This run uses the IHP SG13G2 PDK with a modified .lib file. The gates' delay, capacitance and power values were changed, so the results differ from those of the original IHP SG13G2. The other PDK files (.lef, .gds, wire RC) are unchanged.

File: src/rtl/btb_assoc_table.sv
// 2-way set-associative branch target buffer with a registered lookup port,
// a resolved-branch update port and a set-by-set flush sequencer.
// Optional feature macro: BTB_COUNTER_EN (adds a 2-bit direction counter per way).
module btb_assoc_table #(
    parameter int SETS   = 8,
    parameter int ADDR_W = 16
) (
    input  logic              clk,
    input  logic              reset,
    input  logic              lookup_valid,
    input  logic [ADDR_W-1:0] lookup_pc,
    output logic              resp_valid,
    output logic              hit,
    output logic              pred_taken,
    output logic [ADDR_W-1:0] pred_target,
    input  logic              upd_valid,
    input  logic [ADDR_W-1:0] upd_pc,
    input  logic              upd_taken,
    input  logic [ADDR_W-1:0] upd_target,
    input  logic              flush,
    output logic              busy
);
    localparam int IDX_W = $clog2(SETS);
    localparam int TAG_W = ADDR_W - 1 - IDX_W;
    localparam logic [IDX_W-1:0] LAST_SET = IDX_W'(SETS - 1);

    typedef enum logic {ST_IDLE, ST_FLUSH} state_t;

    state_t           state_q, state_d;
    logic [IDX_W-1:0] fcnt_q, fcnt_d;

    // Valid and LRU bits are reset; tag/target/counter storage is not.
    logic [SETS-1:0]   vld_q [2];
    logic [SETS-1:0]   lru_q;
    logic [TAG_W-1:0]  tag_q [2][SETS];
    logic [ADDR_W-1:0] tgt_q [2][SETS];
`ifdef BTB_COUNTER_EN
    logic [1:0]        ctr_q [2][SETS];
    logic [1:0]        up_ctr;
`endif

    logic              resp_valid_q, hit_q, pred_taken_q;
    logic [ADDR_W-1:0] pred_target_q;

    logic [IDX_W-1:0]  lk_idx, up_idx;
    logic [TAG_W-1:0]  lk_tag, up_tag;
    logic [1:0]        lk_match, up_match;
    logic              lk_way, lk_ok, lk_taken;
    logic              up_en, up_hit, up_way, victim, do_alloc, do_hupd;
    logic              unused_pc_lsb;

    // Bit 0 of a PC is always zero for word-aligned instructions.
    assign unused_pc_lsb = lookup_pc[0] ^ upd_pc[0];

    assign lk_idx = lookup_pc[IDX_W:1];
    assign lk_tag = lookup_pc[ADDR_W-1:IDX_W+1];
    assign up_idx = upd_pc[IDX_W:1];
    assign up_tag = upd_pc[ADDR_W-1:IDX_W+1];

    genvar gi;
    generate
        for (gi = 0; gi < 2; gi++) begin : g_way
            assign lk_match[gi] = vld_q[gi][lk_idx] && (tag_q[gi][lk_idx] == lk_tag);
            assign up_match[gi] = vld_q[gi][up_idx] && (tag_q[gi][up_idx] == up_tag);
        end
    endgenerate

    // A double match cannot occur, so way 1 matching alone identifies the way.
    assign lk_way = lk_match[1];
    assign lk_ok  = lookup_valid && (state_q == ST_IDLE) && (|lk_match);
`ifdef BTB_COUNTER_EN
    assign lk_taken = ctr_q[lk_way][lk_idx][1];
    assign up_ctr   = ctr_q[up_way][up_idx];
`else
    assign lk_taken = 1'b1;
`endif

    // Updates are dropped while flushing and on the edge that starts a flush.
    assign up_en    = upd_valid && (state_q == ST_IDLE) && !flush;
    assign up_hit   = |up_match;
    assign up_way   = up_match[1];
    assign victim   = !vld_q[0][up_idx] ? 1'b0 :
                      !vld_q[1][up_idx] ? 1'b1 : lru_q[up_idx];
    assign do_alloc = up_en && !up_hit && upd_taken;
    assign do_hupd  = up_en && up_hit;

    // Valid/LRU maintenance: reset, flush sweep, allocation and hit updates.
    always_ff @(posedge clk) begin
        if (reset) begin
            vld_q[0] <= '0;
            vld_q[1] <= '0;
            lru_q    <= '0;
        end else if (state_q == ST_FLUSH) begin
            vld_q[0][fcnt_q] <= 1'b0;
            vld_q[1][fcnt_q] <= 1'b0;
        end else if (do_alloc) begin
            vld_q[victim][up_idx] <= 1'b1;
            lru_q[up_idx]         <= ~victim;
        end else if (do_hupd) begin
`ifdef BTB_COUNTER_EN
            lru_q[up_idx] <= ~up_way;
`else
            if (upd_taken) begin
                lru_q[up_idx] <= ~up_way;
            end else begin
                vld_q[up_way][up_idx] <= 1'b0;
            end
`endif
        end
    end

    // Payload storage writes (tag, target, direction counter).
    always_ff @(posedge clk) begin
        if (do_alloc) begin
            tag_q[victim][up_idx] <= up_tag;
            tgt_q[victim][up_idx] <= upd_target;
        end
        if (do_hupd && upd_taken) begin
            tgt_q[up_way][up_idx] <= upd_target;
        end
`ifdef BTB_COUNTER_EN
        if (do_alloc) begin
            ctr_q[victim][up_idx] <= 2'b10;
        end
        if (do_hupd) begin
            if (upd_taken) begin
                if (up_ctr != 2'b11) ctr_q[up_way][up_idx] <= up_ctr + 2'd1;
            end else begin
                if (up_ctr != 2'b00) ctr_q[up_way][up_idx] <= up_ctr - 2'd1;
            end
        end
`endif
    end

    // Registered lookup response, reading pre-update contents.
    always_ff @(posedge clk) begin
        if (reset) begin
            resp_valid_q  <= 1'b0;
            hit_q         <= 1'b0;
            pred_taken_q  <= 1'b0;
            pred_target_q <= '0;
        end else begin
            resp_valid_q  <= lookup_valid;
            hit_q         <= lk_ok;
            pred_taken_q  <= lk_ok && lk_taken;
            pred_target_q <= lk_ok ? tgt_q[lk_way][lk_idx] : '0;
        end
    end

    assign resp_valid  = resp_valid_q;
    assign hit         = hit_q;
    assign pred_taken  = pred_taken_q;
    assign pred_target = pred_target_q;

    // Flush sequencer state register.
    always_ff @(posedge clk) begin
        if (reset) begin
            state_q <= ST_IDLE;
            fcnt_q  <= '0;
        end else begin
            state_q <= state_d;
            fcnt_q  <= fcnt_d;
        end
    end

    // Flush sequencer next state: sweep sets 0..SETS-1, one per cycle.
    always_comb begin
        state_d = state_q;
        fcnt_d  = fcnt_q;
        case (state_q)
            ST_IDLE: begin
                fcnt_d = '0;
                if (flush) state_d = ST_FLUSH;
            end
            ST_FLUSH: begin
                if (fcnt_q == LAST_SET) begin
                    state_d = ST_IDLE;
                    fcnt_d  = '0;
                end else begin
                    fcnt_d = fcnt_q + 1'b1;
                end
            end
            default: begin
                state_d = ST_IDLE;
                fcnt_d  = '0;
            end
        endcase
    end

    // Flush sequencer outputs.
    always_comb begin
        busy = 1'b0;
        if (state_q == ST_FLUSH) busy = 1'b1;
    end
endmodule

File: config.mk
export PLATFORM = ihp-sg13g2
export DESIGN_NAME = btb_assoc_table
export DESIGN_NICKNAME = d
export VERILOG_FILES = /design/src/rtl/btb_assoc_table.sv
export SDC_FILE = /design/constraint.sdc
export NUM_CORES = 1
export LEC_CHECK = 0
export ABC_AREA = 1
export BUFFER_PORTS_ARGS = -buffer_cell sg13g2_buf_2
export CAP_MARGIN = 25
export CORE_UTILIZATION = 60
export DETAILED_ROUTE_END_ITERATION = 6
export LIB_FILES = /design/modified/sg13g2_stdcell_typ_1p20V_25C.lib
export PLACE_DENSITY = 0.8
export SYNTH_ARGS = -nofsm -noshare
export SYNTH_HDL_FRONTEND = slang
export SYNTH_SLANG_ARGS = --single-unit
File: constraint.sdc
create_clock -name clk -period 5.8 [get_ports clk]
set_clock_uncertainty 0.1 [all_clocks]
set_input_delay 0.29 -clock clk [delete_from_list [all_inputs] [get_ports clk]]
set_output_delay 0.29 -clock clk [all_outputs]
set_load 0.03 [all_outputs]
File: ihp-sg13g2_excerpts/config.mk
# Excerpt of ihp-sg13g2/config.mk
# A value set with ?= is a default, which the design's own settings replace.
export DONT_USE_CELLS += \
sg13g2_lgcp_1 \
sg13g2_sighold \
sg13g2_slgcp_1 \
sg13g2_dfrbp_2
export IO_PLACER_V ?= Metal2
export IO_PLACER_H ?= Metal3
export MIN_ROUTING_LAYER    ?= Metal2
export MAX_ROUTING_LAYER    ?= Metal5
File: ihp-sg13g2_excerpts/tech.lef
# Excerpt of ihp-sg13g2/lef/sg13g2_tech.lef
LAYER Metal2
  TYPE ROUTING ;
  DIRECTION VERTICAL ;
  PITCH 0.48 ;
  WIDTH 0.20 ;
END Metal2
LAYER Metal3
  TYPE ROUTING ;
  DIRECTION HORIZONTAL ;
  PITCH 0.42 ;
  WIDTH 0.20 ;
END Metal3
LAYER Metal4
  TYPE ROUTING ;
  DIRECTION VERTICAL ;
  PITCH 0.48 ;
  WIDTH 0.20 ;
END Metal4
LAYER Metal5
  TYPE ROUTING ;
  DIRECTION HORIZONTAL ;
  PITCH 0.42 ;
  WIDTH 0.20 ;
END Metal5
# Excerpt of ihp-sg13g2/lef/sg13g2_stdcell.lef
SITE CoreSite
  CLASS CORE ;
  SIZE 0.48 BY 3.78 ;
END CoreSite
File: ihp-sg13g2_excerpts/setRC.tcl
# Excerpt of ihp-sg13g2/setRC.tcl
# Resistance in kohm and capacitance in pF, per um of wire. Final timing uses extracted values instead.
set_layer_rc -layer Metal2 -resistance 2.53519E-03 -capacitance 1.69121E-04
set_layer_rc -layer Metal3 -resistance 1.54329E-03 -capacitance 1.82832E-04
set_layer_rc -layer Metal4 -resistance 6.31424E-04 -capacitance 1.66454E-04
set_layer_rc -layer Metal5 -resistance 6.84051E-04 -capacitance 8.57431E-05
set_wire_rc -signal -resistance 2.07259E-03 -capacitance 1.73072E-04
set_wire_rc -clock -resistance 2.48603E-03 -capacitance 1.44812E-04
File: ihp-sg13g2_excerpts/modified/cells.lib
/* modified .lib (not the original values) */
/* An excerpt, not the whole library; the values are the modified ones that the flow read. It holds,
   for a selection of cell families, the type with the most total area after synthesis of run 1. It
   also covers part of the worst setup path after layout of run 1. Delay tables are given for some
   arcs of that path, cut to the rows and columns near its slews and loads. Where several tables fit
   an arc's edges, the slowest sets its delay; tables that set no delay on this path are left out.
   The other tables are samples, cut to their first index points. Other cells, attributes and tables
   are omitted. */
/* /design/modified/sg13g2_stdcell_typ_1p20V_25C.lib (modified) */
library (sg13g2_stdcell_typ_1p20V_25C) {
  delay_model : table_lookup;
  capacitive_load_unit (1,pf);
  leakage_power_unit : "1pW";
  time_unit : "1ns";
  voltage_unit : "1V";
  nom_voltage : 1.2;
  power_lut_template (POWER_7x7ds1) {
    variable_1 : input_transition_time;
    variable_2 : total_output_net_capacitance;
  }
  lu_table_template (TIMING_DELAY_7x7ds1) {
    variable_1 : input_net_transition;
    variable_2 : total_output_net_capacitance;
  }
  power_lut_template (passive_POWER_7x1ds1) {
    variable_1 : input_transition_time;
  }
  cell (sg13g2_a21oi_1) {
    area : 9.072;
    cell_leakage_power : 212.927;
    pin (Y) {
      direction : "output";
      function : "!((A1*A2)+B1)";
      internal_power () {
        related_pin : "B1";
        rise_power (POWER_7x7ds1) {
          index_1 ("0.0186, 0.0966, 0.174");
          index_2 ("0.001, 0.0234, 0.039");
          values ( \
            "0.00149925, 0.00179838, 0.00177079", \
            "0.00145951, 0.00163201, 0.00166412", \
            "0.00156246, 0.00158083, 0.00162061" \
          );
        }
      }
    }
    pin (A1) {
      direction : "input";
      capacitance : 0.00229058;
    }
    pin (A2) {
      direction : "input";
      capacitance : 0.00231761;
    }
    pin (B1) {
      direction : "input";
      capacitance : 0.0021875;
    }
  }
  cell (sg13g2_a21oi_2) {
    area : 14.5152;
    pin (Y) {
      direction : "output";
      function : "!((A1*A2)+B1)";
      timing () {
        related_pin : "A1";
        timing_sense : negative_unate;
        timing_type : combinational;
        cell_fall (TIMING_DELAY_7x7ds1) {
          index_1 ("0.0966, 0.174");
          index_2 ("0.001, 0.0468");
          values ( \
            "0.0675473, 0.1862", \
            "0.0855052, 0.225238" \
          );
        }
      }
    }
    pin (A1) {
      direction : "input";
      capacitance : 0.00441791;
    }
    pin (A2) {
      direction : "input";
      capacitance : 0.00462101;
    }
    pin (B1) {
      direction : "input";
      capacitance : 0.00428648;
    }
  }
  cell (sg13g2_and2_1) {
    area : 9.072;
    cell_leakage_power : 180.269;
    pin (X) {
      direction : "output";
      function : "(A*B)";
      timing () {
        related_pin : "A";
        timing_sense : positive_unate;
        timing_type : combinational;
        cell_rise (TIMING_DELAY_7x7ds1) {
          index_1 ("0.0186, 0.0966, 0.174");
          index_2 ("0.001, 0.0234, 0.039");
          values ( \
            "0.0914905, 0.186413, 0.246723", \
            "0.135912, 0.232178, 0.292383", \
            "0.165063, 0.262469, 0.322986" \
          );
        }
      }
    }
    pin (A) {
      direction : "input";
      capacitance : 0.00193235;
    }
    pin (B) {
      direction : "input";
      capacitance : 0.00192745;
    }
  }
  cell (sg13g2_buf_1) {
    area : 7.2576;
    pin (X) {
      direction : "output";
      function : "A";
      timing () {
        related_pin : "A";
        timing_sense : positive_unate;
        timing_type : combinational;
        cell_rise (TIMING_DELAY_7x7ds1) {
          index_1 ("0.0186, 0.0966, 0.174, 0.3294, 0.6408, 1.263");
          index_2 ("0.0234, 0.039, 0.0648");
          values ( \
            "0.107243, 0.147769, 0.214662", \
            "0.138782, 0.179374, 0.246162", \
            "0.158824, 0.199339, 0.266239", \
            "0.188515, 0.228953, 0.295551", \
            "0.231577, 0.271669, 0.338182", \
            "0.29311, 0.333129, 0.399111" \
          );
        }
      }
    }
    pin (A) {
      direction : "input";
      capacitance : 0.00196915;
    }
  }
  cell (sg13g2_buf_2) {
    area : 9.072;
    pin (X) {
      direction : "output";
      function : "A";
      timing () {
        related_pin : "A";
        timing_sense : positive_unate;
        timing_type : combinational;
        cell_rise (TIMING_DELAY_7x7ds1) {
          index_1 ("0.0186, 0.0966");
          index_2 ("0.001, 0.0468, 0.078");
          values ( \
            "0.0521435, 0.117368, 0.158069", \
            "0.0869628, 0.153192, 0.193849" \
          );
        }
      }
    }
    pin (A) {
      direction : "input";
      capacitance : 0.00227876;
    }
  }
  cell (sg13g2_buf_8) {
    area : 23.5872;
    cell_leakage_power : 997.474;
    pin (X) {
      direction : "output";
      function : "A";
    }
    pin (A) {
      direction : "input";
      capacitance : 0.00745223;
    }
  }
  cell (sg13g2_dfrbpq_1) {
    area : 48.9888;
    cell_leakage_power : 735.143;
    pin (Q) {
      direction : "output";
      function : "IQ";
      timing () {
        related_pin : "CLK";
        timing_sense : non_unate;
        timing_type : rising_edge;
        cell_rise (TIMING_DELAY_7x7ds1) {
          index_1 ("0.0186, 0.0966, 0.174");
          index_2 ("0.001, 0.0234");
          values ( \
            "0.211021, 0.299101", \
            "0.261742, 0.350598", \
            "0.296395, 0.385088" \
          );
        }
      }
    }
    pin (CLK) {
      direction : "input";
      capacitance : 0.00199417;
      internal_power () {
        rise_power (passive_POWER_7x1ds1) {
          index_1 ("0.0186, 0.0966");
          values ( \
            "0.00905838, 0.00874161" \
          );
        }
      }
    }
    pin (D) {
      direction : "input";
      capacitance : 0.00102213;
    }
    pin (RESET_B) {
      direction : "input";
      capacitance : 0.0036624;
    }
    ff (IQ,IQN) {
      clear : "RESET_B'";
      clocked_on : "CLK";
      next_state : "D";
    }
  }
  cell (sg13g2_inv_1) {
    area : 5.4432;
    cell_leakage_power : 99.5451;
    pin (Y) {
      direction : "output";
      function : "!(A)";
      timing () {
        related_pin : "A";
        timing_sense : negative_unate;
        timing_type : combinational;
        cell_rise (TIMING_DELAY_7x7ds1) {
          index_1 ("0.0186, 0.0966, 0.174");
          index_2 ("0.001, 0.0234");
          values ( \
            "0.0257059, 0.106121", \
            "0.0497917, 0.159224", \
            "0.0618241, 0.201288" \
          );
        }
      }
    }
    pin (A) {
      direction : "input";
      capacitance : 0.0030395;
    }
  }
  cell (sg13g2_mux2_1) {
    area : 18.144;
    cell_leakage_power : 278.363;
    pin (X) {
      direction : "output";
      function : "(!S*A0)+(S*A1)";
      timing () {
        related_pin : "A0";
        timing_sense : positive_unate;
        timing_type : combinational;
        cell_rise (TIMING_DELAY_7x7ds1) {
          index_1 ("0.0186, 0.0966, 0.174");
          index_2 ("0.001, 0.0234, 0.039");
          values ( \
            "0.12131, 0.229746, 0.297905", \
            "0.17584, 0.284787, 0.353095", \
            "0.212948, 0.323266, 0.391794" \
          );
        }
      }
    }
    pin (A0) {
      direction : "input";
      capacitance : 0.00225225;
    }
    pin (A1) {
      direction : "input";
      capacitance : 0.00233653;
    }
    pin (S) {
      direction : "input";
      capacitance : 0.00409075;
    }
  }
  cell (sg13g2_nand2_1) {
    area : 7.2576;
    cell_leakage_power : 99.9321;
    pin (Y) {
      direction : "output";
      function : "!(A*B)";
      timing () {
        related_pin : "A";
        timing_sense : negative_unate;
        timing_type : combinational;
        cell_rise (TIMING_DELAY_7x7ds1) {
          index_1 ("0.0186, 0.0966");
          index_2 ("0.001, 0.0234");
          values ( \
            "0.0354401, 0.135502", \
            "0.0681807, 0.20204" \
          );
        }
      }
    }
    pin (A) {
      direction : "input";
      capacitance : 0.00288593;
    }
    pin (B) {
      direction : "input";
      capacitance : 0.00297812;
    }
  }
  cell (sg13g2_nor2_1) {
    area : 7.2576;
    cell_leakage_power : 137.653;
    pin (Y) {
      direction : "output";
      function : "!(A+B)";
      timing () {
        related_pin : "B";
        timing_sense : negative_unate;
        timing_type : combinational;
        cell_rise (TIMING_DELAY_7x7ds1) {
          index_1 ("0.174, 0.3294");
          index_2 ("0.001, 0.0234");
          values ( \
            "0.0664337, 0.222262", \
            "0.0822844, 0.277174" \
          );
        }
      }
      internal_power () {
        related_pin : "B";
        rise_power (POWER_7x7ds1) {
          index_1 ("0.0186, 0.0966, 0.174");
          index_2 ("0.001, 0.0234, 0.039");
          values ( \
            "0.00186792, 0.00221729, 0.00221939", \
            "0.00179816, 0.00200548, 0.00203518", \
            "0.00192702, 0.00198698, 0.00200291" \
          );
        }
      }
    }
    pin (A) {
      direction : "input";
      capacitance : 0.00282783;
    }
    pin (B) {
      direction : "input";
      capacitance : 0.00271473;
    }
  }
  cell (sg13g2_nor3_2) {
    area : 16.3296;
    pin (Y) {
      direction : "output";
      function : "!(A+B+C)";
      timing () {
        related_pin : "A";
        timing_sense : negative_unate;
        timing_type : combinational;
        cell_rise (TIMING_DELAY_7x7ds1) {
          index_1 ("0.0186, 0.0966");
          index_2 ("0.001, 0.0468, 0.078");
          values ( \
            "0.0656312, 0.258042, 0.387119", \
            "0.089197, 0.283759, 0.413303" \
          );
        }
      }
    }
    pin (A) {
      direction : "input";
      capacitance : 0.00535651;
    }
    pin (B) {
      direction : "input";
      capacitance : 0.00534917;
    }
    pin (C) {
      direction : "input";
      capacitance : 0.00518182;
    }
  }
  cell (sg13g2_o21ai_1) {
    area : 9.072;
    cell_leakage_power : 205.157;
    pin (Y) {
      direction : "output";
      function : "!((A1+A2)*B1)";
      timing () {
        related_pin : "A1";
        timing_sense : negative_unate;
        timing_type : combinational;
        cell_rise (TIMING_DELAY_7x7ds1) {
          index_1 ("0.0186, 0.0966");
          index_2 ("0.001, 0.0234");
          values ( \
            "0.0888992, 0.297424", \
            "0.126813, 0.340523" \
          );
        }
      }
    }
    pin (A1) {
      direction : "input";
      capacitance : 0.00262981;
    }
    pin (A2) {
      direction : "input";
      capacitance : 0.00260567;
    }
    pin (B1) {
      direction : "input";
      capacitance : 0.00250351;
    }
  }
  cell (sg13g2_tiehi) {
    area : 7.2576;
    cell_leakage_power : 113.229;
    pin (L_HI) {
      direction : "output";
      function : "1";
    }
  }
  cell (sg13g2_xnor2_1) {
    area : 14.5152;
    cell_leakage_power : 231.773;
    pin (Y) {
      direction : "output";
      function : "!(A^B)";
      timing () {
        related_pin : "B";
        timing_sense : positive_unate;
        timing_type : combinational;
        when : "A";
        cell_fall (TIMING_DELAY_7x7ds1) {
          index_1 ("0.0186, 0.0966, 0.174");
          index_2 ("0.001, 0.0234");
          values ( \
            "0.0618683, 0.140343", \
            "0.0894039, 0.169954", \
            "0.107283, 0.188828" \
          );
        }
      }
    }
    pin (A) {
      direction : "input";
      capacitance : 0.00477852;
    }
    pin (B) {
      direction : "input";
      capacitance : 0.00432506;
    }
  }
}
Results with the modified .lib:
# After elaboration in Yosys (flattened, before gate mapping)
# Memories as Yosys holds them, arrays and structs flattened.
# Index checks and enable logic that the tools add are counted.
# totals
ff_bits	30
mem_bits_rw	464
inputBits	54
word_cells	160
n_memories	3
# memory_table
memory	words	word_bits	rd	rd_clocked_by_memory_dff	write_ports	line_no	text
tgt_q	2	128	1	0	1	36	logic [ADDR_W-1:0] tgt_q [2][SETS];
tag_q	2	96	2	0	1	35	logic [TAG_W-1:0] tag_q [2][SETS];
vld_q	2	8	2	0	2	33	logic [SETS-1:0] vld_q [2];
# classes
n_addsub	1
order_cmp	8
eq_ne	5
mux	89
bitwise	22
reduce_logical	26
# ops
operator	n
128-bit two-way mux	4
12-bit binary-select mux with 3-bit select	4
128-bit OR reduction	1
12-bit two-way mux	9
96-bit two-way mux	1
8-bit two-way mux	10
16-bit binary-select mux with 3-bit select	1
16-bit demux with 3-bit select	1
12-bit == test	4
16-bit two-way mux	3
1-bit two-way mux	43
12-bit demux with 3-bit select	1
8-bit bitwise mux	2
1-bit bitwise OR	16
8-bit OR reduction	2
1-bit binary-select mux with 3-bit select	5
1-bit logical AND	15
3-bit by 4-bit < comparator with 1-bit output, second input constant	3
4-bit greater-or-equal comparator, second input constant	2
3-bit inverter with 4-bit output	2
1-bit demux with 3-bit select	2
3-bit by 1-bit greater-or-equal comparator with 1-bit output, second input constant	2
3-bit case mux with 2 select lines	1
2-bit OR reduction	3
other kinds (9)	14

# Longest topological paths before layout
# Gate-level depths: netlist of run 1.
# depth
word_depth	17
depth_mapped	26
mapped_depth_nobuf	20

# Worst setup path after synthesis of run 1
# Ideal clock, no wire load.
# synth_path
path_type	input to register
from	input port upd_pc[2]
to	memory vld_q[1][0]
setup_time_ns	0.160
arrival_time_ns	1.888
t_required_ns	5.540
slack_ns	3.651
stages	25
n_path_buf	7
cell_sequence	buf_8 nor2_2 nand2_2 buf_8 buf_16 buf_16 nor2_2 nor2_1 nand2_2 nor2_1 xnor2_1 nor2_2 nor2b_2 nand2_2 nor2_2 nor2_1 nor2_2 nor2b_2 buf_8 nor2b_2 buf_8 buf_16 nor3_2 inv_2 nor2b_2
# synth_rtl
item	line_no	text
start, declared	17	input logic [ADDR_W-1:0] upd_pc,
end, declared	33	

# Worst setup path after layout of run 1
# layout_path
from	input port upd_pc[1]
to	memory tgt_q[0][8] (netlist name)
# layout_via
elab_chain_len	13
word_cells_on_any_way	37
cone_classes	order compare (2); eq/ne (2); mux (22); bitwise (1); reduce/logical (10)
# layout_lines
item	line_no	text
3-bit inverter with 4-bit output (implied by the code)	64, 116, 119	
12-bit binary-select mux with 3-bit select	64	assign up_match[gi] = vld_q[gi][up_idx] && (tag_q[gi][up_idx] == up_tag);
12-bit two-way mux (implied by the code) (2 in a row)	64	
12-bit == test	64	
1-bit logical AND	64	
2-bit OR reduction	80	assign up_hit = |up_match;
1-bit logical AND or 1-bit logical NOT (tied branches)	85, 84	
1-bit logical AND, on equally long branches	118, 84	
1-bit two-way mux or 1-bit logical AND (tied branches)	118, 84	
128-bit two-way mux (implied by the code) or 1-bit two-way mux (tied branches)	119, 114	
128-bit OR reduction (no source line) or 128-bit two-way mux (tied branches)	-	
1-bit two-way mux (no source line) or 128-bit two-way mux (tied branches)	-	
end, declared	36	
# Several ways; a longest one is shown, not always the timed one. The select of a mux whose other input is x is not followed.

# The excerpt's cells in the synthesized netlist of run 1
# synth_cells_by_type
lib_cell	n	area_um2
dfrbpq_1	494	24200.5
nor2_1	820	5951.2
a21oi_1	586	5316.2
buf_8	128	3019.2
inv_1	272	1480.6
a21oi_2	100	1451.5
mux2_1	46	834.6
buf_1	82	595.1
nand2_1	51	370.1
buf_2	33	299.4
xnor2_1	20	290.3
nor3_2	9	147.0
o21ai_1	16	145.2
and2_1	3	27.2
tiehi	1	7.3
other types (19)	793	7971.6
all cells	3454	52106.9

# Cell delays on the worst setup path of the routed design of run 1
# With extracted wires. A load is pins plus wire; the timer also models wire resistance, so a delay can differ from the table's value at that load.
# layout_path_start
path_type	input to register
input_arrival_ns	0.2900
# layout_path_arcs
lib_cell	arc	edge_in_out	input_wire_delay_ns	input_transition_ns	output_load_pF	arc_delay_ns	out_arrival_ns
buf_2	A to X	rise to rise	0.0000	0.0000	0.0612	0.1267	0.4168
buf_1	A to X	rise to rise	0.0015	0.1218	0.0423	0.1940	0.6122
buf_1	A to X	rise to rise	0.0011	0.1651	0.0578	0.2448	0.8581
nand2_2	B to Y	rise to fall	0.0010	0.2231	0.0438	0.3248	1.1839
buf_1	A to X	fall to fall	0.0010	0.2651	0.0687	0.2618	1.4466
nor2_1	B to Y	fall to rise	0.0033	0.2020	0.0045	0.0950	1.5449
nor2_1	B to Y	rise to fall	0.0001	0.0791	0.0042	0.0457	1.5907
nand2_1	A to Y	fall to rise	0.0000	0.0325	0.0056	0.0629	1.6536
nor2_1	A to Y	rise to fall	0.0001	0.0591	0.0119	0.0648	1.7185
xnor2_1	B to Y	fall to fall	0.0002	0.0495	0.0080	0.0974	1.8161
nor3_2	A to Y	fall to rise	0.0001	0.0592	0.0133	0.1297	1.9459
nand2_2	B to Y	rise to fall	0.0002	0.1094	0.0117	0.1349	2.0810
nor2_2	A to Y	fall to rise	0.0002	0.0837	0.0401	0.1692	2.2504
a21oi_2	A1 to Y	rise to fall	0.0019	0.1681	0.0136	0.1219	2.3742
buf_1	A to X	fall to fall	0.0002	0.0842	0.0288	0.1383	2.5128
nor3_1	C to Y	fall to rise	0.0002	0.0887	0.0545	0.5208	3.0337
buf_1	A to X	rise to rise	0.0021	0.6526	0.0343	0.2603	3.2961
buf_1	A to X	rise to rise	0.0006	0.1382	0.0403	0.1929	3.4896
buf_1	A to X	rise to rise	0.0010	0.1579	0.0420	0.2027	3.6934
nor2_1	B to Y	rise to fall	0.0002	0.1641	0.0061	0.0705	3.7640
a21oi_1	B1 to Y	fall to rise	0.0001	0.0477	0.0058	0.0887	3.8528
# layout_capture
arrival_time_ns	3.8529
t_required_ns	5.7966
slack_ns	1.9438

Results with the modified .lib:
==> impl_metrics.tcl, run 1 <==
set metrics [dict create \
    worstHoldStart "lookup_valid" \
    powerDensity_mw_per_mm2 136 \
    grt_overflow_total 0 \
    globalplace.congestion 0.515 \
    outcome "finished, violations left" \
    ys_ff_latch 494 \
    gr-usage-all-layers_pct 13.1 \
    seqCellArea_mm2 0.0242 \
    ant_nets 0 \
    synth_ff_type "dfrbpq_1" \
    hold_depth 3 \
    synth_top_cell_area_share_pct 46.4 \
    synthToLayoutAreaGrowth_pct 10.7 \
    wirelength_um 110000 \
    path_class "in2reg" \
    synth.mux.area_fraction_pct 1.60 \
    first_pass_iters 5 \
    r2r_cells 16 \
    drv_cap 0 \
    cp_common_cell "buf_1" \
    ys_warn_count 1 \
    antenna_found_initial 0 \
    clock_path_buffers 3 \
    final_nets 4199 \
    synth_area_mm2 0.0521 \
    drcViolationCount 0 \
    finalSetupViolCount 0 \
    core_mm2 0.0856 \
    synth_comb_area_leader "simple AND/OR/NAND/NOR gates" \
    cts-root-buf "buf_16" \
    drv_fanout 1 \
    cts_resized 0 \
    synth-xor-area-share_pct 0.613 \
    dp_hpwl_um 83300 \
    whs_ns 0.0810 \
    chipHeight_um 330 \
    htreeDepth 4 \
    die_area_mm2 0.109 \
    p_leak_nw 3710 \
    start_kind "primary input" \
    rr_endpoint "tgt_q[0][8]$_DFFE_PP_" \
    grt_pass1_wl_um 167000 \
    cp.arrival_ns 3.85 \
    synth_compound_area_share_pct 13.9 \
    endpoint_kind "flop" \
    crit_chain "buf_2 -> buf_1 -> buf_1 -> nand2_2 -> buf_1 -> nor2_1 -> nor2_1 -> nand2_1 -> nor2_1 -> xnor2_1 -> nor3_2 -> nand2_2 -> nor2_2 -> a21oi_2 -> buf_1 -> nor3_1 -> buf_1 -> buf_1 -> buf_1 -> nor2_1 -> a21oi_1" \
    vias 25000 \
    maxSlewViolCount 0 \
    metal2_length_um 56600 \
    yosysMostFrequentCell "nor2_1" \
    violations "max-fanout violations" \
    wl_metal3_um 44000 \
    multi_input_area_mm2 0.0213 \
    holdPathEnd "resp_valid$_SDFF_PP0_" \
    r2r_slack_ns 2.74 \
    tap_cells 0 \
    crit_path_max_fanout 8 \
    clock-sinks 494 \
    path_clk_slew_ns 0.02 \
    period_minus_slack_ns 3.86 \
    fillers 4279 \
    drtIter0Drc 2093 \
    final.setup.tns_ns 0 \
    drive_above_1_share_pct 9.26 \
    cts_made_buffers 79 \
    core.rowCount 77 \
    rsz0062_at_grt "false" \
    slowest_delay_ns 0.52 \
    hold_path.class "in2reg" \
    syn_avg_cell_area_um2 15.1 \
    cts_setup_buffers 0 \
    start_util_pct 60.8 \
    routedWlPerCell_um 26.5 \
    relSlewSlack_pct 74.0 \
    fmax_ghz 0.259 \
    grt_max_degree 17 \
    syn-instance-count 3454 \
    synth_cell_types 34 \
    crit_family "buffers and inverters" \
    cts_tree "done" \
    diodes 0 \
    yosys.area_share.simple_pct 24.8 \
    insertion_delay_ns 0.28 \
    crit_path_top_delay_cell "nor3_1" \
    ys_top_cells_by_count "nor2_1, a21oi_1, dfrbpq_1" \
    yosysSeqAreaShare_pct 46.4 \
    dieWidth_um 330 \
    io_buffers 71 \
    regToRegStartpoint "tag_q[0][87]$_DFFE_PP_" \
    metal4_length_um 9110 \
    cts_hold_buf 0 \
    viasPerCell 6.03 \
    finalHoldViolCount 0 \
    required_ns 5.80 \
    ios 74 \
    critPathBufInv 8 \
    vdd_drop_max_mv 1.50 \
    synth_top_area_cell "dfrbpq_1" \
    yosys-top-cells-area "dfrbpq_1, nor2_1, a21oi_1" \
    first_global_vias 23800 \
    period_share_pct 66.5 \
    tightest_slew_ns 0.653 \
]
-- cells in the final DEF (no fill, tap or decap), types with 9 or more instances in the layout --
| cell type | instances |
|---|---|
| nor2_1 | 820 |
| a21oi_1 | 586 |
| dfrbpq_1 | 494 |
| tiehi | 494 |
| buf_1 | 343 |
| nor3_1 | 321 |
| inv_1 | 272 |
| nor2b_1 | 250 |
| a21oi_2 | 100 |
| buf_16 | 81 |
| buf_2 | 71 |
| nor2_2 | 55 |
| nand2_1 | 51 |
| mux2_1 | 46 |
| nand2_2 | 28 |
| a22oi_1 | 23 |
| xnor2_1 | 20 |
| o21ai_1 | 16 |
| inv_2 | 13 |
| nor2b_2 | 11 |
| nor4_1 | 10 |
| nor3_2 | 9 |
-- power breakdown --
group          internal, W  total (W)  switching, W
logic             0.000279   0.000733      0.000453
registers          0.00420    0.00433      0.000135
clock network      0.00187    0.00278      0.000904
-- worst register-to-register path, delay by kind of cell (launching register included) --
kind	cells	stage delay [ns]
AO/OA/AOI/OAI	3	0.29
XOR/XNOR	1	0.10
buffers and inverters	4	0.79
flip-flops	1	0.26
AND/OR/NAND/NOR	8	1.33
-- through the flow --
| step | setup WS [ns] | total power [W] | instances | util [%] | cell area, um^2 |
|---|---|---|---|---|---|
| after floorplan | 3.65 | 0.00485 | 3947 | - | 55700 |
| after global placement | 1.86 | 0.00502 | 4064 | 63.1 | 54000 |
| after detailed placement | 1.76 | 0.00506 | 4064 | 63.1 | 54000 |
| after CTS | 2.01 | 0.00782 | 4146 | 67.4 | 57700 |
| after global routing | 1.77 | 0.00809 | 4146 | 67.4 | 57700 |
| final | 1.94 | 0.00784 | 4146 | 67.4 | 57700 |
-- cells by family (layout without fill, tap and decap cells) --
logic type      count (synthesis)  count (layout)
xor+xnor                       22              22
simple gates                 1565            1565
compound gates                731             731
buf+inv                       595             794
mux                            46              46
other cells                     1             494
flops                         494             494
-- layer usage --
layer   share of wire, %  up-vias  track usage [%]
Metal2                52    11400             34.3
Metal5             0.080        -                0
Metal4               8.3       21            0.878
Metal3                40     1195             18.9
Metal1                 -    12400                -
-- sequential cells by signal, indices dropped and copies added (netlist names) --
signal,flops
pred_taken,1
vld_q,16
lru_q,8
state_q,1
tgt_q,256
pred_target,16
tag_q,192
fcnt_q,3
resp_valid,1
-- worst max path at each step --
| stage | start | to | slack [ns] | cells after the start |
|---|---|---|---|---|
| 2_1_floorplan | upd_pc[2] | vld_q[1][0]$_SDFFCE_PN0P_ | 3.65 | 25 |
| 3_3_place_gp | upd_pc[1] | tgt_q[0][10]$_DFFE_PP_ | 1.86 | 22 |
| 3_5_place_dp | upd_pc[1] | tgt_q[0][8]$_DFFE_PP_ | 1.76 | 21 |
| 4_1_cts | upd_pc[1] | tgt_q[0][8]$_DFFE_PP_ | 2.01 | 21 |
| 5_1_grt | upd_pc[1] | tgt_q[0][8]$_DFFE_PP_ | 1.77 | 22 |
| 6_report | upd_pc[1] | tgt_q[0][8]$_DFFE_PP_ | 1.94 | 21 |
-- final cells by class --
type	instances	share of cell area [%]
clock buffer	82	6.39
timing repair buffer	414	5.43
sequential	494	42.0
multi-input combinational	2364	37.0
tie	494	6.22
inverter	298	3.04
Note: power is estimated with default switching activity, not from simulation.
==> run 2, diff against run 1 <==
Settings changed: ABC_AREA 1 to 0, CORE_UTILIZATION 60 to 56, PLACE_DENSITY 0.8 to 0.79.
Clock period 5.8 ns to 3.3 ns, I/O delays scaled along.
Results with the modified .lib:
==> impl_metrics.tcl, run 2 <==
set metrics [dict create \
    grt_pass1_wl_um 137000 \
    metal4_usage_pct 0.528 \
    io_buffers 71 \
    tap_cells 0 \
    endpoint "tag_q[0][79]$_DFFE_PP_" \
    required_ns 3.30 \
    r2r_slack_ns 0.31 \
    wirelength_um 90100 \
    drtIter0Drc 1019 \
    start_util_pct 57.1 \
    cts-root-buf "buf_16" \
    whs_ns 0.0600 \
    path_class "in2reg" \
    globalplace.congestion 0.519 \
    diodes 0 \
    tightest_slew_ns 0.492 \
    yosys-top-cells-area "dfrbpq_1, mux2_1, mux4_1" \
    rr_endpoint "tgt_q[0][106]$_DFFE_PP_" \
    finalSetupViolCount 0 \
    cts_made_buffers 79 \
    layout_commonest_cell "mux2_1" \
    seqCellArea_mm2 0.0242 \
    first_global_vias 18100 \
    period_share_pct 93.1 \
    synth_cell_types 34 \
    multi_input_area_mm2 0.0201 \
    synth_ff_type "dfrbpq_1" \
    final_nets 2760 \
    finalHoldViolCount 0 \
    layout_common_cells "mux2_1, dfrbpq_1, tiehi" \
    vias 17300 \
    violations "max-fanout violations" \
    relSlewSlack_pct 80.4 \
    maxSlewViolCount 0 \
    reg_top3 "tgt_q x256, tag_q x192" \
    routedWlPerCell_um 33.3 \
    core_mm2 0.0816 \
    post_dp_cell_area_mm2 0.0510 \
    crit_path_max_fanout 8 \
    slowest_delay_ns 0.33 \
    hold_path.class "in2reg" \
    ios 74 \
    crit_path_top_delay_cell "nor3_1" \
    drv_fanout 1 \
    gr-usage-all-layers_pct 11.2 \
    endpoint_kind "flop" \
    drcViolationCount 0 \
    powerDensity_mw_per_mm2 241 \
    first_pass_iters 4 \
    regToRegStartpoint "tag_q[0][38]$_DFFE_PP_" \
    r2r_cells 15 \
    ant_nets 0 \
    ys_top_cells_by_count "mux2_1, dfrbpq_1, buf_1" \
    cts_setup_buffers 0 \
    synth_top_area_cell "dfrbpq_1" \
    cp.arrival_ns 3.08 \
    largest_register_ffs 256 \
    antenna_found_initial 0 \
    htreeDepth 4 \
    drv_cap 0 \
    cts_tree "done" \
    fmax_ghz 0.325 \
    dp_hpwl_um 68500 \
    grt_max_degree 17 \
    insertion_delay_ns 0.28 \
    final_area_mm2 0.0548 \
    rsz0062_at_grt "false" \
    dp_worst_setup_slack_ns -0.0236 \
    outcome "finished, violations left" \
    critPathLaunch "upd_pc[1]" \
    syn-instance-count 1963 \
    viasPerCell 6.38 \
    cts_hold_buf 5 \
    synth_top_cell_area_share_pct 51.9 \
    dieWidth_um 324 \
    drive_above_1_share_pct 9.16 \
    vdd_drop_max_mv 6.27 \
    grt.busiest_layer "Metal2" \
    start_kind "primary input" \
    cp_common_cell "buf_1" \
    top_register "tgt_q" \
    path_clk_slew_ns 0.02 \
    synth_area_mm2 0.0466 \
    crit_chain "buf_2 -> buf_1 -> nor2b_1 -> buf_1 -> and2_1 -> a22oi_1 -> nand3_1 -> nand4_1 -> nor4_1 -> buf_1 -> or2_1 -> buf_1 -> buf_1 -> nor3_1 -> buf_2 -> mux2_1" \
    synthToLayoutAreaGrowth_pct 17.5 \
    fillers 3583 \
    cts_resized 0 \
    final_util_pct 67.1 \
    die_area_mm2 0.105 \
    layout_setup_ws_ns 0.227 \
    period_minus_slack_ns 3.07 \
    final.setup.tns_ns 0 \
    metal3_usage_pct 16.6 \
    ys_warn_count 1 \
    yosysMostFrequentCell "mux2_1" \
    hold_depth 2 \
    grt_overflow_total 0 \
    core.rowCount 75 \
    yosysSeqAreaShare_pct 51.9 \
    clock_path_buffers 3 \
    clock-sinks 494 \
    ys_ff_latch 494 \
    p_leak_nw 3630 \
    chipHeight_um 324 \
    syn_avg_cell_area_um2 23.8 \
    metal2_usage_pct 29.0 \
]
==> run 2: cells by family (layout without fill, tap and decap cells) <==
| logic type | count (synthesis) | after routing | synth area share [%] |
|---|---|---|---|
| buf+inv | 237 | 488 | 5.08 |
| other cells | 1 | 494 | 0.0156 |
| mux | 686 | 686 | 31.6 |
| simple gates | 346 | 346 | 6.68 |
| compound gates | 152 | 152 | 3.25 |
| xor+xnor | 47 | 47 | 1.46 |
| flops | 494 | 494 | 51.9 |
==> run 2: worst min-delay path by stage <==
stage              startpoint                 endpoint  slack [ns]
2_1_floorplan    lookup_valid    resp_valid$_SDFF_PP0_        0.17
3_3_place_gp            reset     fcnt_q[0]$_SDFF_PP0_        0.25
3_5_place_dp     lookup_valid    resp_valid$_SDFF_PP0_        0.25
4_1_cts         upd_target[1]   tgt_q[0][65]$_DFFE_PP_        0.01
5_1_grt        upd_target[15]   tgt_q[1][79]$_DFFE_PP_        0.02
6_report        upd_target[9]  tgt_q[1][105]$_DFFE_PP_        0.06
==> run 2: area by class of cell <==
class,instances,area share (%)
Inverter,8,0.0894
Sequential cell,494,44.2
Multi-Input combinational cell,1231,36.6
Timing Repair Buffer,398,5.88
Tie cell,494,6.54
Clock buffer,82,6.73
==> run 2: power breakdown <==
| part | switching (W) | internal [W] |
|---|---|---|
| combinational | 0.000451 | 0.000565 |
| clock | 0.00153 | 0.00329 |
| sequential | 0.000185 | 0.00717 |
==> run 2: worst max-delay path, delay by kind of cell <==
kind / cells / cell delay [ns]
buf+inv: 7 / 0.99
compound gates: 1 / 0.21
mux: 1 / 0.29
simple gates: 7 / 1.42
==> run 2: layer usage <==
metal | share of wire, % | routed length [um]
Metal2 | 54 | 49000
Metal5 | 0.014 | 13
Metal4 | 4.5 | 4070
Metal3 | 41 | 37000
==> run 2: per-stage QoR <==
stage	instances	power, W
after global routing	2707	0.0136
final	2707	0.0132
after CTS	2707	0.0132
after floorplan	2456	0.00810
after global placement	2620	0.00833
after detailed placement	2620	0.00838
==> run 3, diff against run 2 <==
--- a/config.mk
+++ b/config.mk
@@ -10,4 +10,6 @@
 export CAP_MARGIN = 25
+export CORE_MARGIN = 20
 export CORE_UTILIZATION = 56
 export DETAILED_ROUTE_END_ITERATION = 6
+export GPL_ROUTABILITY_DRIVEN = 0
 export LIB_FILES = /design/modified/sg13g2_stdcell_typ_1p20V_25C.lib
==> constraint.sdc (replaced) <==
create_clock -name clk -period 3.3 [get_ports clk]
set_clock_uncertainty 0.1 [all_clocks]
set_input_delay 0.495 -clock clk [delete_from_list [all_inputs] [get_ports clk]]
set_output_delay 0.495 -clock clk [all_outputs]
set_load 0.03 [all_outputs]
Results with the modified .lib:
==> impl_metrics.tcl, run 3 (same netlist as run 2, synthesis figures left out) <==
set metrics [dict create \
    outcome "finished, violations left" \
    violations "max-fanout violations" \
    holdPathEnd "resp_valid$_SDFF_PP0_" \
    drv_cap 0 \
    relSlewSlack_pct 87.2 \
    grt_overflow_total 0 \
    final.setup.tns_ns 0 \
    layout_common_cells "mux2_1, dfrbpq_1, tiehi" \
    drcViolationCount 0 \
    tightest_slew_ns 0.320 \
    path_clk_slew_ns 0.02 \
    layout_setup_ws_ns 0.000467 \
    vias 17500 \
    dieWidth_um 329 \
    grt_pass1_wl_um 139000 \
    r2r_slack_ns 0.41 \
    start_kind "primary input" \
    ant_nets 0 \
    insertion_delay_ns 0.28 \
    start_util_pct 57.1 \
    fillers 3494 \
    vdd_drop_max_mv 5.37 \
    period_share_pct 100 \
    wirelength_um 92100 \
    p_leak_nw 3550 \
    dp_worst_setup_slack_ns -0.276 \
    finalHoldViolCount 0 \
    tap_cells 0 \
    layout_commonest_cell "mux2_1" \
    powerDensity_mw_per_mm2 237 \
    top_register "tgt_q" \
    routedWlPerCell_um 32.9 \
    grt_max_degree 17 \
    synthToLayoutAreaGrowth_pct 19.4 \
    reg_top3 "tgt_q x256, tag_q x192" \
    crit_path_max_fanout 8 \
    required_ns 3.30 \
    clock-sinks 494 \
    r2r_cells 11 \
    antenna_found_initial 0 \
    drv_fanout 1 \
    cp.arrival_ns 3.30 \
    largest_register_ffs 256 \
    cts_made_buffers 79 \
    clock_path_buffers 3 \
    hold_path.class "in2reg" \
    chipHeight_um 329 \
    maxSlewViolCount 0 \
    dp_hpwl_um 69700 \
    cts_hold_buf 0 \
    fmax_ghz 0.303 \
    die_area_mm2 0.108 \
    path_class "in2reg" \
    worstHoldStart "lookup_valid" \
    gr-usage-all-layers_pct 11.0 \
    regToRegStartpoint "tag_q[1][71]$_DFFE_PP_" \
    diodes 0 \
    whs_ns 0.285 \
    hold_depth 2 \
    cts_tree "done" \
    core.rowCount 75 \
    first_global_vias 18400 \
    finalSetupViolCount 0 \
    core_mm2 0.0816 \
    htreeDepth 4 \
    endpoint_kind "flop" \
    ios 74 \
    rr_endpoint "tag_q[1][42]$_DFFE_PP_" \
    drive_above_1_share_pct 11.6 \
    cts-root-buf "buf_16" \
    period_minus_slack_ns 3.30 \
    viasPerCell 6.25 \
    drtIter0Drc 1072 \
    final_nets 2857 \
    io_buffers 71 \
    first_pass_iters 4 \
]
## run 3: changes by cell type in the layout (fill, tap and decap cells not counted), moves of 2 or more
cell,change
dlygate4sd3_1,-5
nor3_2,+2
nor4_1,-3
buf_2,+61
buf_1,+37
nor4_2,+3
nor3_1,-2
buf_4,+4
## run 3: how the worst max path moves through the flow
stage / from / endpoint / slack, ns / cells past startpoint
floorplan: lookup_pc[3] / pred_target[5]$_SDFF_PP0_ / 0.39 / 12
global placement: upd_pc[3] / tgt_q[1][21]$_DFFE_PP_ / -0.22 / 17
detailed placement: upd_pc[3] / tgt_q[1][23]$_DFFE_PP_ / -0.28 / 16
CTS: upd_pc[3] / tgt_q[1][23]$_DFFE_PP_ / 0.03 / 16
global route: upd_pc[3] / tag_q[1][28]$_DFFE_PP_ / -0.04 / 16
finish: upd_pc[3] / tag_q[1][42]$_DFFE_PP_ / 0.0005 / 14
## run 3: critical path, cell delays in order
cell and delay [ns]:
buf_2 0.13, buf_2 0.14, buf_2 0.12, mux4_1 0.37, mux2_1 0.24, xnor2_1 0.15
nand4_1 0.30, or4_1 0.46, buf_2 0.14, buf_1 0.08, nand4_1 0.08, buf_2 0.15
buf_2 0.14, mux2_1 0.28
## run 3: routing by layer
metal	routed length [um]	GRT usage, %	share of wire, %	vias up
Metal5	51	0	0.055	-
Metal4	3930	0.510	4.3	6
Metal3	36800	16.2	40	509
Metal2	51400	28.9	56	8221
Metal1	-	-	-	8789
## run 3: timing repair
action	in CTS	in global routing
endpoints found under the setup margin	2	385
resized for setup	0	20
setup buffers	2	3
pin swaps	0	9
## run 3: area by class of cell
cell class                 count  area [um^2]  share of cell area [%]
tie                          494         3590                    6.44
multi-input combinational   1231        20100                    36.1
timing repair buffer         495         4020                    7.23
inverter                       8         49.0                  0.0880
sequential                   494        24200                    43.5
clock buffer                  82         3690                    6.63
## run 3: metrics by stage
| stage | std cells | power (W) | cell area, um^2 | util (%) |
|---|---|---|---|---|
| 2_1_floorplan | 2456 | 0.00810 | 50200 | - |
| 3_3_place_gp | 2718 | 0.00836 | 51800 | 63.5 |
| 3_5_place_dp | 2718 | 0.00841 | 51800 | 63.5 |
| 4_1_cts | 2802 | 0.0132 | 55600 | 68.0 |
| 5_1_grt | 2804 | 0.0136 | 55700 | 68.2 |
| 6_report | 2804 | 0.0132 | 55700 | 68.2 |
## run 3: where the power goes
group | internal [W] | switching (W)
clock | 0.00329 | 0.00153
combinational | 0.000578 | 0.000467
sequential | 0.00717 | 0.000185
